==> config.mk <==
export PLATFORM = asap7
export DESIGN_NAME = i2c_master_ctrl
export DESIGN_NICKNAME = d
export VERILOG_FILES = /design/src/rtl/i2c_master_ctrl.sv
export SDC_FILE = /design/constraint.sdc
export NUM_CORES = 1
export LEC_CHECK = 0
export BUFFER_PORTS_ARGS = -buffer_cell BUFx2_ASAP7_75t_R
export CAP_MARGIN = 20
export CORE_MARGIN = 3
export CORE_UTILIZATION = 45
export CORNER = WC
export CTS_BUF_LIST = BUFx2_ASAP7_75t_R
export DETAILED_ROUTE_END_ITERATION = 7
export PLACE_DENSITY = 0.72
export SYNTH_ARGS = -nofsm -noshare
export SYNTH_HDL_FRONTEND = slang
export SYNTH_SLANG_ARGS = --single-unit
==> constraint.sdc <==
# times in ps, capacitances in fF
create_clock -name CLK -period 600 [get_ports CLK]
set_input_delay 120 -clock CLK [delete_from_list [all_inputs] [get_ports CLK]]
set_output_delay 120 -clock CLK [all_outputs]
set_load 10 [all_outputs]
==> src/rtl/i2c_master_ctrl.sv <==
// i2c_master_ctrl
//   I2C bus master that runs a single 16-bit register write or read per
//   request, addressed by an 8-bit register pointer in the slave at DEV_ADDR.
//   SDA is split into oSDA (master drive, 1 = released) and iSDA (slave
//   drive) to model the open-drain wire.
// Ports
//   CLK, Reset        clock (rising edge), async active-low reset
//   start             request, sampled only while idle
//   rnw               1 = read, 0 = write (captured with start)
//   reg_addr          register pointer (captured with start)
//   wr_data           write word, MSB byte first (captured with start)
//   iSDA              SDA as driven by the slave (ACK / read data)
//   SCL, oSDA         bus clock and master SDA drive
//   rd_data           read word, updated only by an error-free read
//   busy              high from the cycle after accept up to the done cycle
//   done              one-cycle end-of-transaction pulse
//   ack_err           slave NACK seen; held until the next accepted start
module i2c_master_ctrl #(
  parameter int         CLK_DIV  = 4,
  parameter logic [6:0] DEV_ADDR = 7'h22
) (
  input  logic        CLK,
  input  logic        Reset,
  input  logic        start,
  input  logic        rnw,
  input  logic [7:0]  reg_addr,
  input  logic [15:0] wr_data,
  input  logic        iSDA,
  output logic        SCL,
  output logic        oSDA,
  output logic [15:0] rd_data,
  output logic        busy,
  output logic        done,
  output logic        ack_err
);

  localparam int CW = $clog2(2 * CLK_DIV);
  localparam logic [CW-1:0] HALF      = CW'(CLK_DIV);
  localparam logic [CW-1:0] MID       = CW'(CLK_DIV + CLK_DIV / 2);
  localparam logic [CW-1:0] LAST      = CW'(2 * CLK_DIV - 1);
  localparam logic [CW-1:0] STOP_LAST = CW'(2 * CLK_DIV - 2);

  localparam logic [2:0] S_IDLE   = 3'd0;
  localparam logic [2:0] S_START  = 3'd1;
  localparam logic [2:0] S_TX     = 3'd2;
  localparam logic [2:0] S_ACKRX  = 3'd3;
  localparam logic [2:0] S_RSTART = 3'd4;
  localparam logic [2:0] S_RX     = 3'd5;
  localparam logic [2:0] S_ACKTX  = 3'd6;
  localparam logic [2:0] S_STOP   = 3'd7;

  logic [2:0]    state;
  logic [CW-1:0] cnt;       // cycle within the current bit period
  logic [3:0]    bit_cnt;   // 7..0, MSB first
  logic [2:0]    byte_cnt;  // selects the phase of the transaction
  logic [7:0]    tx_byte;
  logic [15:0]   rx_sh;     // both read bytes shift through here
  logic          rnw_q;
  logic [7:0]    reg_q;
  logic [15:0]   wd_q;
  logic          bit_end;
  logic          scl_hi;

  assign bit_end = (cnt == LAST);

  always_ff @(posedge CLK or negedge Reset) begin
    if (!Reset) begin
      state    <= S_IDLE;
      cnt      <= '0;
      bit_cnt  <= '0;
      byte_cnt <= '0;
      tx_byte  <= '0;
      rx_sh    <= '0;
      rnw_q    <= 1'b0;
      reg_q    <= '0;
      wd_q     <= '0;
      rd_data  <= '0;
      busy     <= 1'b0;
      done     <= 1'b0;
      ack_err  <= 1'b0;
    end else begin
      done <= 1'b0;
      if (state != S_IDLE) cnt <= bit_end ? '0 : cnt + 1'b1;
      case (state)
        S_IDLE: if (start) begin
          rnw_q    <= rnw;
          reg_q    <= reg_addr;
          wd_q     <= wr_data;
          ack_err  <= 1'b0;
          busy     <= 1'b1;
          byte_cnt <= '0;
          cnt      <= '0;
          state    <= S_START;
        end
        S_START, S_RSTART: if (bit_end) begin
          state   <= S_TX;
          bit_cnt <= 4'd7;
          // Address byte: R/W bit is 1 only after the repeated START.
          tx_byte <= {DEV_ADDR, state == S_RSTART};
        end
        S_TX: if (bit_end) begin
          if (bit_cnt == 4'd0) state <= S_ACKRX;
          else bit_cnt <= bit_cnt - 4'd1;
        end
        S_ACKRX: if (bit_end) begin
          if (iSDA) begin
            ack_err <= 1'b1;
            state   <= S_STOP;
          end else begin
            byte_cnt <= byte_cnt + 3'd1;
            bit_cnt  <= 4'd7;
            case (byte_cnt)
              3'd0: begin
                state   <= S_TX;
                tx_byte <= reg_q;
              end
              3'd1: if (rnw_q) state <= S_RSTART;
                    else begin
                      state   <= S_TX;
                      tx_byte <= wd_q[15:8];
                    end
              3'd2: if (rnw_q) state <= S_RX;
                    else begin
                      state   <= S_TX;
                      tx_byte <= wd_q[7:0];
                    end
              default: state <= S_STOP;
            endcase
          end
        end
        S_RX: if (bit_end) begin
          rx_sh <= {rx_sh[14:0], iSDA};
          if (bit_cnt == 4'd0) state <= S_ACKTX;
          else bit_cnt <= bit_cnt - 4'd1;
        end
        S_ACKTX: if (bit_end) begin
          if (byte_cnt == 3'd3) begin
            byte_cnt <= 3'd4;
            bit_cnt  <= 4'd7;
            state    <= S_RX;
          end else begin
            rd_data <= rx_sh;
            state   <= S_STOP;
          end
        end
        // STOP is one cycle short: its final cycle is the idle/done cycle,
        // where the bus already shows SCL=1, SDA=1.
        S_STOP: if (cnt == STOP_LAST) begin
          state <= S_IDLE;
          busy  <= 1'b0;
          done  <= 1'b1;
          cnt   <= '0;
        end
        default: state <= S_IDLE;
      endcase
    end
  end

  // Bus pins decode straight from registered state so that an async reset
  // releases the bus in the same cycle.
  always_comb begin
    scl_hi = (cnt >= HALF);
    SCL    = 1'b1;
    oSDA   = 1'b1;
    case (state)
      S_START, S_RSTART: begin
        // Low half with SDA released, then SDA falls mid high half.
        SCL  = scl_hi;
        oSDA = (cnt < MID);
      end
      S_TX: begin
        SCL  = scl_hi;
        oSDA = tx_byte[bit_cnt[2:0]];
      end
      S_ACKRX, S_RX: SCL = scl_hi;
      S_ACKTX: begin
        SCL  = scl_hi;
        oSDA = (byte_cnt == 3'd4);  // ACK after byte1, NACK after byte0
      end
      S_STOP: begin
        SCL  = scl_hi;
        oSDA = (cnt >= MID);
      end
      default: ;
    endcase
  end

endmodule

Word level (Yosys, flattened, before mapping). Index checks and enable logic that the tools add are counted.

Register bits: 81. Input bits: 29. Output and inout bits: 21. Logic and storage cells: 126.

Mux-type cells: 54. Bitwise operators: 1. Add/sub/neg operators: 3. $lt $le $gt $ge: 4. Reduce and logical (&&, ||, !) cells: 21. Equal/unequal tests: 30.

Operators with widths (count): 3-bit 2-to-1 mux (21); 8-bit 2-to-1 mux (5); 4-bit 2-to-1 mux (7); 2-bit != test (second input constant) (13); 8-bit case mux with 3 select lines (1); 3-bit == test (second input constant) (7); 3-bit case mux with 7 select lines (1); 3-bit case mux with 3 select lines (2); 4-bit case mux with 4 select lines (1); 8-bit case mux with 2 select lines (1); 3-bit by 2-bit == test with 1-bit output (second input constant) (4); 1-bit 2-to-1 mux (9); 9-bit AND reduction (1); 8-bit AND reduction (1); 7-bit AND reduction (1); 7-bit OR reduction (1); 3-bit by 1-bit adder with 3-bit output (second input constant) (2); 3-bit by 1-bit == test with 1-bit output (second input constant) (2); 3-bit greater-or-equal comparator (second input constant) (2); 3-bit logical NOT (2); 3-bit != test (second input constant) (2); 3-bit case mux with 2 select lines (1); 3-bit AND reduction (2); 6-bit AND reduction (1); 17 further kinds (23).

Depth between registers and ports, before layout. Gate-level depths: netlist (run 1).

Depth in word-level cells: 5. Gate-level depth with buffers: 8. Gate-level depth less buffers: 5.

Worst setup path after synthesis (run 1). OpenSTA, ideal clock, no wires.

Kind: register to output. From: register bit_cnt[0]. To: output oSDA. Data arrival time: 384.6 ps. Slack: 95.4 ps. Stages on the path, launching flop included: 7. Required time: 480.0 ps. Buffers on the path: 1. Cells stage by stage: DFFASRHQNx1 -> BUFx2 -> NAND2x1 -> OA211x2 -> OR3x1 -> AND3x1 -> OR3x1.

Word-level cells in the longest chain between the ends: 3.

Ends and longest elaborated chain: from (decl) (line 54) `logic [3:0] bit_cnt;`; from (signal assigned) (line 103) `else bit_cnt <= bit_cnt - 4'd1;`; from (signal assigned) (line 134) `else bit_cnt <= bit_cnt - 4'd1;`; 1-bit binary-select mux with 3-bit select (line 173) `oSDA = tx_byte[bit_cnt[2:0]];`; 1-bit 2-to-1 mux (not written as such) (line 173); 1-bit case mux with 4 select lines (line 165) `case (state)`; to (decl) (line 30) `output logic oSDA,`.

Every way passes these cells. The select of a mux whose other input is x is not followed.

Final worst setup path (run 1). Same ends and word-level chain as after synthesis.

==> summary.txt, run 1 <==
STATUS
--------------------------------------------------------------------------------------------------------
Status                                                                                         completed

TIMING
--------------------------------------------------------------------------------------------------------
Number of failing setup endpoints in the final timing report                                           0
Worst-case clock skew                                                                            11.7 ps
Max-slew violation count                                                                               0
Max_slew headroom                                                                                  0.311
Final TNS setup                                                                                     0 ps
Share of the clock period used by the worst path after layout                                      0.993
Setup repair after global routing missed its margin                                                  yes
Maximum operating frequency                                                                     1680 MHz
Count of final hold-check violations                                                                   0
Actual slew at the worst max-slew pin                                                             220 ps
Minimum clock period after layout                                                                 596 ps

SETUP PATH
--------------------------------------------------------------------------------------------------------
Worst-path fanout max                                                                                 11
Delay of the slowest critical-path stage                                                           99 ps
Critical Path Start Type                                                                        register
Ordered cell list for the critical path                                                     BUFx6f, NAND2x1, OA211x2, OR3x1, AND3x1, OR3x1, BUFx6f
Crit path required time                                                                           480 ps
Arrival time at the worst endpoint                                                                476 ps
Crit path max-delay cell type                                                               DFFASRHQNx1_ASAP7_75t_R
Classification of the worst setup path                                                        reg -> out
Register-to-register setup slack                                                                   58 ps
Critical Path End Type                                                                       output port

DETAILED ROUTING
--------------------------------------------------------------------------------------------------------
Total detailed-routing wirelength                                                                1240 um
Mean routed wirelength per cell                                                                  1.89 um
Total iterations of the first detailed-routing run                                                     4
Via count                                                                                          4,452
Residual DRC                                                                                           0
1st-iter DRT viols                                                                                   149
Antenna Nets Post-Route                                                                                0
DR vias/cell                                                                                        6.79

YOSYS
--------------------------------------------------------------------------------------------------------
Post-synthesis instance area                                                                    64.3 um2
Share of the synthesized area in the top cell type                                                 0.478
Register bit count reported by yosys                                                                  81
Top post-synthesis cells by area                                                            DFFASRHQNx1_ASAP7_75t_R (48%), AOI21x1_ASAP7_75t_R (5.8%), AO21x1_ASAP7_75t_R (5.6%)
Share of the yosys chip area belonging to registers                                                0.478
Number of distinct library cell variants in the gate-level netlist after synthesis                    41
Post-synthesis area per instance                                                               0.148 um2
Post-Synthesis Cells                                                                                 433
Total of warnings raised by yosys                                                                      1
Post-synthesis cell type with the largest combined area                                     DFFASRHQNx1_ASAP7_75t_R

MIN PATH
--------------------------------------------------------------------------------------------------------
Path class of the lowest-slack min-delay path                                                  in -> reg

DIE
--------------------------------------------------------------------------------------------------------
Die width                                                                                        17.9 um
Row count                                                                                             43
Floorplan die area                                                                               322 um2
Initial Utilization                                                                                0.466
Vertical die dimension                                                                           17.9 um
Placeable core region                                                                            138 um2
Number of top-level pins                                                                              50

PLACED DESIGN
--------------------------------------------------------------------------------------------------------
Total of buffers placed on input and output ports                                                     49
Final weighted congestion in routability-driven placement                                          0.587
Instance area after placement                                                                   72.2 um2
HPWL after DPL                                                                                    936 um
Number of cells in the design after placement                                                        632

GRT
--------------------------------------------------------------------------------------------------------
GR Util M3                                                                                        0.0804
Vias in the first global route                                                                     3,913
GR Util M4                                                                                        0.0277
M2 usage in global routing                                                                         0.103
Global-route wire length before repair                                                           1940 um
GRT Max-Usage Layer                                                                                   M2
Largest net degree at the start of global routing                                                     47
Leftover overflow at the end of global routing                                                         0
Total routing usage reported by global routing                                                    0.0459

CELLS AND AREA
--------------------------------------------------------------------------------------------------------
Non-Filler Instances                                                                                 656
Commonest cells after routing, fill and taps aside                                          DFFASRHQNx1_ASAP7_75t_R (81), TIEHIx1_ASAP7_75t_R (81), BUFx2_ASAP7_75t_R (78), AO21x1_ASAP7_75t_R (41), INVx1_ASAP7_75t_R (40)
Final instance area                                                                             74.2 um2
Nets                                                                                                 594
Antenna Cells                                                                                          0
Area overhead of the layout relative to synthesis                                                  15.4%
Fraction of final layout cells sized beyond drive strength 1                                       0.242

POWER
--------------------------------------------------------------------------------------------------------
Leakage                                                                                         0.863 uW
Power per cell area                                                                          2030 nW/um2
Worst ir drop on vdd                                                                              942 uV

CTS
--------------------------------------------------------------------------------------------------------
Post-CTS clock slew at the launch and capture registers of the worst setup and hold paths          63 ps
Number of buffers between clock root and the deepest sink                                              2
Clock sink total                                                                                      81
TritonCTS buffer count                                                                                 9
H-tree levels                                                                                          3
CTS tree                                                                                            done
Clock latency on the worst-skew pair                                                              104 ps
Root Driver                                                                                 BUFx2_ASAP7_75t_R

RUN
--------------------------------------------------------------------------------------------------------
Maxcap violations                                                                                      0

==> critical path: cells and delay by family (launching register included) <==
kind,cells,cell delay (ps)
compound gates,1,54
buf+inv,2,77
simple gates,4,141
flops,1,99
==> stage by stage <==
step	power [uW]	utilization	setup slack (ps)	hold WS (ps)
global placement	94.2	0.523	80.8	82.7
CTS	152	0.537	2.63	30.5
finish	151	0.538	4.42	34.1
detailed placement	94.2	0.523	74.3	83.9
floorplan	88.9	-	95.4	77.5
global route	157	0.538	-18.2	20.8
==> cell type report <==
type                       count  area (um2)
fill                         706        63.8
sequential                    81        30.7
multi-input combinational    276        28.6
timing repair buffer          75        5.86
tie                           81        3.54
tap                           86        2.51
inverter                      41        1.81
clock buffer                  10       0.729
clock inverter                 6       0.437
==> sequential cells by signal, summed over array words and instances, names as in the netlist, 3 cells and up <==
signal / cells
state: 3
cnt: 3
wd_q: 16
bit_cnt: 4
rd_data: 16
tx_byte: 8
reg_q: 8
byte_cnt: 3
rx_sh: 16
==> final timing paths <==
kind | endpoint | from | cells after the start
min reg2reg | rd_data[11]$_DFFE_PN0P_ | rd_data[11]$_DFFE_PN0P_ | 1
min | wd_q[10]$_DFFE_PN0P_ | wr_data[10] | 2
min in group asynchronous | rd_data[0]$_DFFE_PN0P_ | Reset | 1
max in group asynchronous | rd_data[13]$_DFFE_PN0P_ | Reset | 2
max | oSDA | bit_cnt[0]$_DFFE_PN0P_ | 7
max reg2reg | tx_byte[0]$_DFFE_PN0P_ | state[2]$_DFFE_PN0P_ | 6
==> cells in the mapped netlist <==
cell type / instances
AND2x2_ASAP7_75t_R: 9
AND3x1_ASAP7_75t_R: 38
AND4x1_ASAP7_75t_R: 6
AND5x1_ASAP7_75t_R: 1
AO211x2_ASAP7_75t_R: 1
AO21x1_ASAP7_75t_R: 41
AO221x1_ASAP7_75t_R: 6
AO22x1_ASAP7_75t_R: 5
AO22x2_ASAP7_75t_R: 1
AO32x1_ASAP7_75t_R: 6
AOI211x1_ASAP7_75t_R: 5
AOI21x1_ASAP7_75t_R: 32
AOI221x1_ASAP7_75t_R: 1
AOI22x1_ASAP7_75t_R: 3
BUFx2_ASAP7_75t_R: 19
BUFx3_ASAP7_75t_R: 3
BUFx4f_ASAP7_75t_R: 5
BUFx5_ASAP7_75t_R: 2
BUFx6f_ASAP7_75t_R: 5
DFFASRHQNx1_ASAP7_75t_R: 81
INVx1_ASAP7_75t_R: 41
MAJx2_ASAP7_75t_R: 1
NAND2x1_ASAP7_75t_R: 25
NAND3x1_ASAP7_75t_R: 5
NOR2x1_ASAP7_75t_R: 33
NOR3x1_ASAP7_75t_R: 2
OA211x2_ASAP7_75t_R: 10
OA21x2_ASAP7_75t_R: 14
OA22x2_ASAP7_75t_R: 1
OA31x2_ASAP7_75t_R: 1
OAI21x1_ASAP7_75t_R: 2
OAI22x1_ASAP7_75t_R: 1
OR2x2_ASAP7_75t_R: 3
OR3x1_ASAP7_75t_R: 13
OR3x2_ASAP7_75t_R: 1
OR4x1_ASAP7_75t_R: 5
OR4x2_ASAP7_75t_R: 1
OR5x1_ASAP7_75t_R: 1
TIEHIx1_ASAP7_75t_R: 1
XNOR2x2_ASAP7_75t_R: 1
XOR2x2_ASAP7_75t_R: 1
==> logic make-up (layout without fill, tap and decap cells) <==
logic type	count (synthesis)	in the layout	synth area share
simple gates	143	143	0.207
xor+xnor	2	2	0.00499
other cells	1	81	0.000681
flops	81	81	0.478
compound gates	130	130	0.230
buf+inv	75	132	0.0776
fa+ha+maj	1	1	0.00204
==> power breakdown <==
group / switching [uW] / internal (uW)
logic: 6.18 / 2.28
registers: 0 / 82.1
clock network: 43.0 / 16.4
total: 49.1 / 101
==> repair_timing <==
action,CTS,global route
pin swaps,0,0
endpoints found under the hold margin,0,0
gates resized for setup,4,1
hold buffers,0,0
setup buffers,8,0
setup endpoints to repair,1,1
==> layer usage <==
layer  vias to the layer above  wire, um  share of wire
M1                        1683         -              -
M6                           0         0              0
M5                           0        42          0.034
M2                        2464       472           0.38
M7                           -         0              0
M4                          33       170           0.14
M3                         272       552           0.45
Note: power is estimated with default switching activity, not from simulation.
==> inputs of run 2 (changes only) <==
==> constraint.sdc (replaced) <==
# times in ps, capacitances in fF
create_clock -name CLK -period 600 [get_ports CLK]
set_input_delay 120 -clock CLK [delete_from_list [all_inputs] [get_ports CLK]]
set_output_delay 120 -clock CLK [all_outputs]
set_load 1 [all_outputs]
==> summary.txt, run 2 (synthesized netlist as in run 1, its figures left out) <==
STATUS
--------------------------------------------------------------------------------------------------------
Status                                                                                         completed

TIMING
--------------------------------------------------------------------------------------------------------
Maximum operating frequency                                                                     1710 MHz
Actual slew at the worst max-slew pin                                                             220 ps
Number of failing setup endpoints in the final timing report                                           0
Setup repair after global routing missed its margin                                                  yes
Max_slew headroom                                                                                  0.312
Max-slew violation count                                                                               0
Share of the clock period used by the worst path after layout                                      0.976
Worst-case clock skew                                                                            13.4 ps
Minimum clock period after layout                                                                 586 ps
Count of final hold-check violations                                                                   0

DETAILED ROUTING
--------------------------------------------------------------------------------------------------------
Via count                                                                                          4,440
DR vias/cell                                                                                        6.73
M3 wire len                                                                                       575 um
Antenna Nets Post-Route                                                                                0
Total routed wire length on the M2 layer                                                          495 um
Residual DRC                                                                                           0
Total iterations of the first detailed-routing run                                                     4
Total detailed-routing wirelength                                                                1290 um
1st-iter DRT viols                                                                                    93
M4 WL post-DR                                                                                     168 um
Mean routed wirelength per cell                                                                  1.95 um

CELLS AND AREA
--------------------------------------------------------------------------------------------------------
Nets                                                                                                 599
Fraction of final layout cells sized beyond drive strength 1                                       0.249
Final core area utilization                                                                        0.540
Largest registers                                                                           rd_data: 16 flops, rx_sh: 16 flops, wd_q: 16 flops
Antenna Cells                                                                                          0
Fillers                                                                                              721
Commonest cells after routing, fill and taps aside                                          DFFASRHQNx1_ASAP7_75t_R (81), TIEHIx1_ASAP7_75t_R (81), BUFx2_ASAP7_75t_R (80), AO21x1_ASAP7_75t_R (41), INVx1_ASAP7_75t_R (39)
Seq. cell area                                                                                  30.7 um2
Area overhead of the layout relative to synthesis                                                  16.0%
Multi-input combinational cell area                                                             28.6 um2
Non-Filler Instances                                                                                 660

SETUP PATH
--------------------------------------------------------------------------------------------------------
Crit path max-delay cell type                                                               DFFASRHQNx1_ASAP7_75t_R
WP buf/inv                                                                                             4
Cell family with most CP delay                                                              buffers and inverters
Cell repeated most along the worst path                                                     BUFx2_ASAP7_75t_R
Cell depth of the worst flop-to-flop path                                                              6
Classification of the worst setup path                                                        reg -> out
Ordered cell list for the critical path                                                     BUFx3, BUFx6f, BUFx2, NAND3x1, NAND2x1, BUFx2
Arrival time at the worst endpoint                                                                466 ps
Worst-path fanout max                                                                                  6
FF-to-FF End                                                                                tx_byte[0]$_DFFE_PN0P_
Critical Path End Type                                                                       output port
Crit path required time                                                                           480 ps
Register-to-register setup slack                                                                   44 ps
Reg2reg start                                                                               state[0]$_DFFE_PN0P_
Critical Path Start Type                                                                        register
Delay of the slowest critical-path stage                                                          139 ps

CTS
--------------------------------------------------------------------------------------------------------
Clock latency on the worst-skew pair                                                              106 ps
Post-CTS clock slew at the launch and capture registers of the worst setup and hold paths          65 ps
Root Driver                                                                                 BUFx2_ASAP7_75t_R
CTS tree                                                                                            done
Number of buffers between clock root and the deepest sink                                              2
Clock sink total                                                                                      81
TritonCTS buffer count                                                                                 9
H-tree levels                                                                                          3
Hold-fix buffer count after cts                                                                        0

POWER
--------------------------------------------------------------------------------------------------------
Leakage                                                                                         0.873 uW
Worst ir drop on vdd                                                                              892 uV
Power per cell area                                                                          2030 nW/um2

MIN PATH
--------------------------------------------------------------------------------------------------------
Start point of the worst hold path                                                            wr_data[9]
Min-Delay Path Depth                                                                                   2
WHS Endpoint                                                                                wd_q[9]$_DFFE_PN0P_
Path class of the lowest-slack min-delay path                                                  in -> reg

PLACED DESIGN
--------------------------------------------------------------------------------------------------------
HPWL after DPL                                                                                    946 um
Total of buffers placed on input and output ports                                                     49
Final weighted congestion in routability-driven placement                                          0.577
Number of cells in the design after placement                                                        630

GRT
--------------------------------------------------------------------------------------------------------
Largest net degree at the start of global routing                                                     48
Vias in the first global route                                                                     3,948
Global-route wire length before repair                                                           2010 um
Total routing usage reported by global routing                                                    0.0480
Leftover overflow at the end of global routing                                                         0

DIE
--------------------------------------------------------------------------------------------------------
Vertical die dimension                                                                           17.9 um
Placeable core region                                                                            138 um2
Row count                                                                                             43
Initial Utilization                                                                                0.466
Die width                                                                                        17.9 um
Number of top-level pins                                                                              50
Floorplan die area                                                                               322 um2

RUN
--------------------------------------------------------------------------------------------------------
Maxcap violations                                                                                      0

[run 2: cell types whose count changed in the layout (fill, tap and decap cells not counted), sizes merged]
cell,previous run,this run
BUF,85,90
INV,47,46
[run 2: timing repair]
item,in CTS,in global routing
setup endpoints to repair,1,1
setup buffers,6,9
gates resized for setup,1,4
pin swaps,0,1
[run 2: worst max path at each step]
stage / start / to / slack, ps / cells past startpoint
after floorplan: bit_cnt[0]$_DFFE_PN0P_ / oSDA / 144 / 6
after global placement: state[1]$_DFFE_PN0P_ / tx_byte[0]$_DFFE_PN0P_ / 62 / 5
after detailed placement: state[1]$_DFFE_PN0P_ / tx_byte[0]$_DFFE_PN0P_ / 54 / 5
after CTS: bit_cnt[1]$_DFFE_PN0P_ / oSDA / 1 / 6
after global routing: state[2]$_DFFE_PN0P_ / oSDA / -11 / 7
final: state[2]$_DFFE_PN0P_ / SCL / 14 / 6
[run 2: layer usage]
metal,share of wire,vias up,GRT usage
M1,-,1692,-
M2,0.38,2448,0.108
M3,0.45,269,0.0837
M4,0.13,31,0.0281
M5,0.036,0,0.0176
M6,0,0,0
M7,0,-,0
[run 2: report_power, final]
| part | switching [uW] | internal (uW) | total (uW) |
|---|---|---|---|
| Clock | 43.5 | 16.3 | 59.8 |
| Combinational | 6.21 | 2.28 | 9.16 |
| Sequential | 0 | 82.1 | 82.3 |
| Total | 49.7 | 101 | 151 |
[run 2: final cells by class]
cell class / count / share of cell area
multi-input cells: 276 / 0.383
well taps: 86 / 0.0336
clock inverters: 5 / 0.00528
tie cells: 81 / 0.0475
clock buffers: 10 / 0.00978
inverters: 41 / 0.0244
flip-flops and latches: 81 / 0.412
repair buffers: 80 / 0.0841
[run 2: through the flow]
stage	total power (uW)	setup WS [ps]	setup TNS (ps)	hold slack, ps	area [um2]
floorplan	88.9	144	0	77.5	67.8
global placement	94.2	61.5	0	81.8	72.1
detailed placement	94.2	54.0	0	82.9	72.1
CTS	152	0.951	0	28.2	73.7
global route	158	-10.7	-19.1	16.7	74.5
finish	151	14.2	0	33.6	74.5
[run 2: worst register-to-register path, stage delays in order (launching register included)]
cell and delay [ps]:
DFFASRHQNx1_ASAP7_75t_R 127, BUFx2_ASAP7_75t_R 50, NOR2x1_ASAP7_75t_R 51, AND2x2_ASAP7_75t_R 76, AO221x1_ASAP7_75t_R 135, NOR2x1_ASAP7_75t_R 57
AOI22x1_ASAP7_75t_R 28
==> inputs of run 3 (changes only) <==
==> constraint.sdc (replaced) <==
# times in ps, capacitances in fF
create_clock -name CLK -period 558 [get_ports CLK]
set_input_delay 111.6 -clock CLK [delete_from_list [all_inputs] [get_ports CLK]]
set_output_delay 111.6 -clock CLK [all_outputs]
set_load 1 [all_outputs]
==> summary.txt, run 3 (synthesized netlist as in run 1, its figures left out) <==
STATUS
--------------------------------------------------------------------------------------------------------
Status                                                                                      complete, but fails checks
Violated checks                                                                             negative setup slack

CTS
--------------------------------------------------------------------------------------------------------
TritonCTS buffer count                                                                                 9
Number of buffers between clock root and the deepest sink                                              2
Clock sink total                                                                                      81
Hold-fix buffer count after cts                                                                        0
Clock latency on the worst-skew pair                                                              104 ps
Root Driver                                                                                 BUFx2_ASAP7_75t_R
H-tree levels                                                                                          3
Post-CTS clock slew at the launch and capture registers of the worst setup and hold paths          63 ps
CTS tree                                                                                            done

TIMING
--------------------------------------------------------------------------------------------------------
Max-slew violation count                                                                               0
Setup repair after global routing missed its margin                                                  yes
Count of final hold-check violations                                                                   0
Minimum clock period after layout                                                                 571 ps
Maximum operating frequency                                                                     1750 MHz
Number of failing setup endpoints in the final timing report                                           1
Max_slew headroom                                                                                  0.409
Least setup slack across all paths after layout                                                 -12.9 ps
Actual slew at the worst max-slew pin                                                             189 ps
Share of the clock period used by the worst path after layout                                       1.02
Worst-case clock skew                                                                            12.7 ps

CELLS AND AREA
--------------------------------------------------------------------------------------------------------
Largest registers                                                                           rd_data: 16 flops, rx_sh: 16 flops, wd_q: 16 flops
Fillers                                                                                              713
Fraction of final layout cells sized beyond drive strength 1                                       0.243
Commonest cells after routing, fill and taps aside                                          DFFASRHQNx1_ASAP7_75t_R (81), TIEHIx1_ASAP7_75t_R (81), BUFx2_ASAP7_75t_R (76), AO21x1_ASAP7_75t_R (41), INVx1_ASAP7_75t_R (40)
Area overhead of the layout relative to synthesis                                                  15.5%
Final core area utilization                                                                        0.538
Antenna Cells                                                                                          0
Non-Filler Instances                                                                                 657
Final instance area                                                                             74.2 um2
Nets                                                                                                 595

POWER
--------------------------------------------------------------------------------------------------------
Leakage                                                                                         0.862 uW
Power per cell area                                                                          2190 nW/um2
Worst ir drop on vdd                                                                              905 uV
Pwr Total                                                                                         163 uW

SETUP PATH
--------------------------------------------------------------------------------------------------------
FF-to-FF End                                                                                tx_byte[5]$_DFFE_PN0P_
Critical Path End Type                                                                       output port
Reg2reg start                                                                               state[1]$_DFFE_PN0P_
Cell depth of the worst flop-to-flop path                                                              7
Arrival time at the worst endpoint                                                                459 ps
Critical Path Start Type                                                                        register
Crit path required time                                                                           446 ps
Classification of the worst setup path                                                        reg -> out
Worst-path fanout max                                                                                  9
Register-to-register setup slack                                                                   59 ps

DIE
--------------------------------------------------------------------------------------------------------
Vertical die dimension                                                                           17.9 um
Number of top-level pins                                                                              50
Placeable core region                                                                            138 um2
Initial Utilization                                                                                0.466
Die width                                                                                        17.9 um
Row count                                                                                             43
Floorplan die area                                                                               322 um2

GRT
--------------------------------------------------------------------------------------------------------
GRT Max-Usage Layer                                                                                   M2
GR Util M3                                                                                        0.0822
Total routing usage reported by global routing                                                    0.0474
GR Util M4                                                                                        0.0274
Vias in the first global route                                                                     3,892
M2 usage in global routing                                                                         0.110
Leftover overflow at the end of global routing                                                         0
Largest net degree at the start of global routing                                                     45
Global-route wire length before repair                                                           1990 um

DETAILED ROUTING
--------------------------------------------------------------------------------------------------------
Total detailed-routing wirelength                                                                1250 um
1st-iter DRT viols                                                                                   190
Residual DRC                                                                                           0
DR vias/cell                                                                                        6.67
Mean routed wirelength per cell                                                                  1.91 um
Via count                                                                                          4,379
Antenna Nets Post-Route                                                                                0
Total iterations of the first detailed-routing run                                                     4

PLACED DESIGN
--------------------------------------------------------------------------------------------------------
Instance area after placement                                                                   72.1 um2
Total of buffers placed on input and output ports                                                     49
Final weighted congestion in routability-driven placement                                          0.579
HPWL after DPL                                                                                    947 um
Number of cells in the design after placement                                                        632

RUN
--------------------------------------------------------------------------------------------------------
Maxcap violations                                                                                      0

MIN PATH
--------------------------------------------------------------------------------------------------------
Path class of the lowest-slack min-delay path                                                in -> async

==> run 3: cell types whose count changed in the layout (fill, tap and decap cells not counted), sizes merged <==
cell  previous run  this run
INV             46        47
BUF             90        86
==> run 3: timing repair <==
action	CTS	global route
setup buffers	9	0
resized for setup	1	2
setup endpoints to repair	1	2
pin swaps	0	1
==> run 3: power by group <==
| part | total (uW) | switching [uW] | leakage [uW] | internal (uW) |
|---|---|---|---|---|
| Clock | 64.4 | 46.8 | 0.0158 | 17.6 |
| Sequential | 88.4 | 0 | 0.186 | 88.2 |
| Combinational | 9.85 | 6.71 | 0.660 | 2.48 |
| Total | 163 | 53.5 | 0.862 | 108 |
==> run 3: worst max path at each step <==
stage                           startpoint                      end  depth (start not counted)
CTS                 bit_cnt[0]$_DFFE_PN0P_                     oSDA                          7
floorplan                 cnt[2]$_DFF_PN0_  byte_cnt[1]$_DFFE_PN0P_                          7
global placement    bit_cnt[0]$_DFFE_PN0P_                     oSDA                          6
detailed placement  bit_cnt[0]$_DFFE_PN0P_                     oSDA                          6
finish              bit_cnt[0]$_DFFE_PN0P_                     oSDA                          7
global route        bit_cnt[0]$_DFFE_PN0P_                     oSDA                          7
==> run 3: routing by layer <==
layer  routed length (um)  vias up
M6                      0        0
M1                      -     1685
M2                    481     2391
M7                      0        -
M4                    175       38
M5                     37        0
M3                    560      265
==> run 3: layout make-up <==
| cell class | count | area (um2) | share of cell area |
|---|---|---|---|
| Inverter | 41 | 1.81 | 0.0244 |
| Timing Repair Buffer | 76 | 5.89 | 0.0794 |
| Tap cell | 86 | 2.51 | 0.0338 |
| Multi-Input combinational cell | 276 | 28.6 | 0.385 |
| Sequential cell | 81 | 30.7 | 0.414 |
| Tie cell | 81 | 3.54 | 0.0478 |
| Clock buffer | 10 | 0.729 | 0.00983 |
| Clock inverter | 6 | 0.437 | 0.00590 |
==> run 3: worst max-delay path: stages, from the launching register on <==
cell and delay (ps):
DFFASRHQNx1_ASAP7_75t_R 99, BUFx6f_ASAP7_75t_R 38, NAND2x1_ASAP7_75t_R 15, OA211x2_ASAP7_75t_R 54
OR3x1_ASAP7_75t_R 45, AND3x1_ASAP7_75t_R 28, OR3x1_ASAP7_75t_R 45, BUFx3_ASAP7_75t_R 30
==> run 3: through the flow <==
step | TNS [ps] | setup WS [ps] | hold slack, ps
finish | -12.9 | -12.9 | 23.5
global route | -50.3 | -37.0 | 13.2
CTS | -17.1 | -17.1 | 21.5
detailed placement | 0 | 67.8 | 83.7
global placement | 0 | 73.5 | 82.0
floorplan | 0 | 106 | 77.5
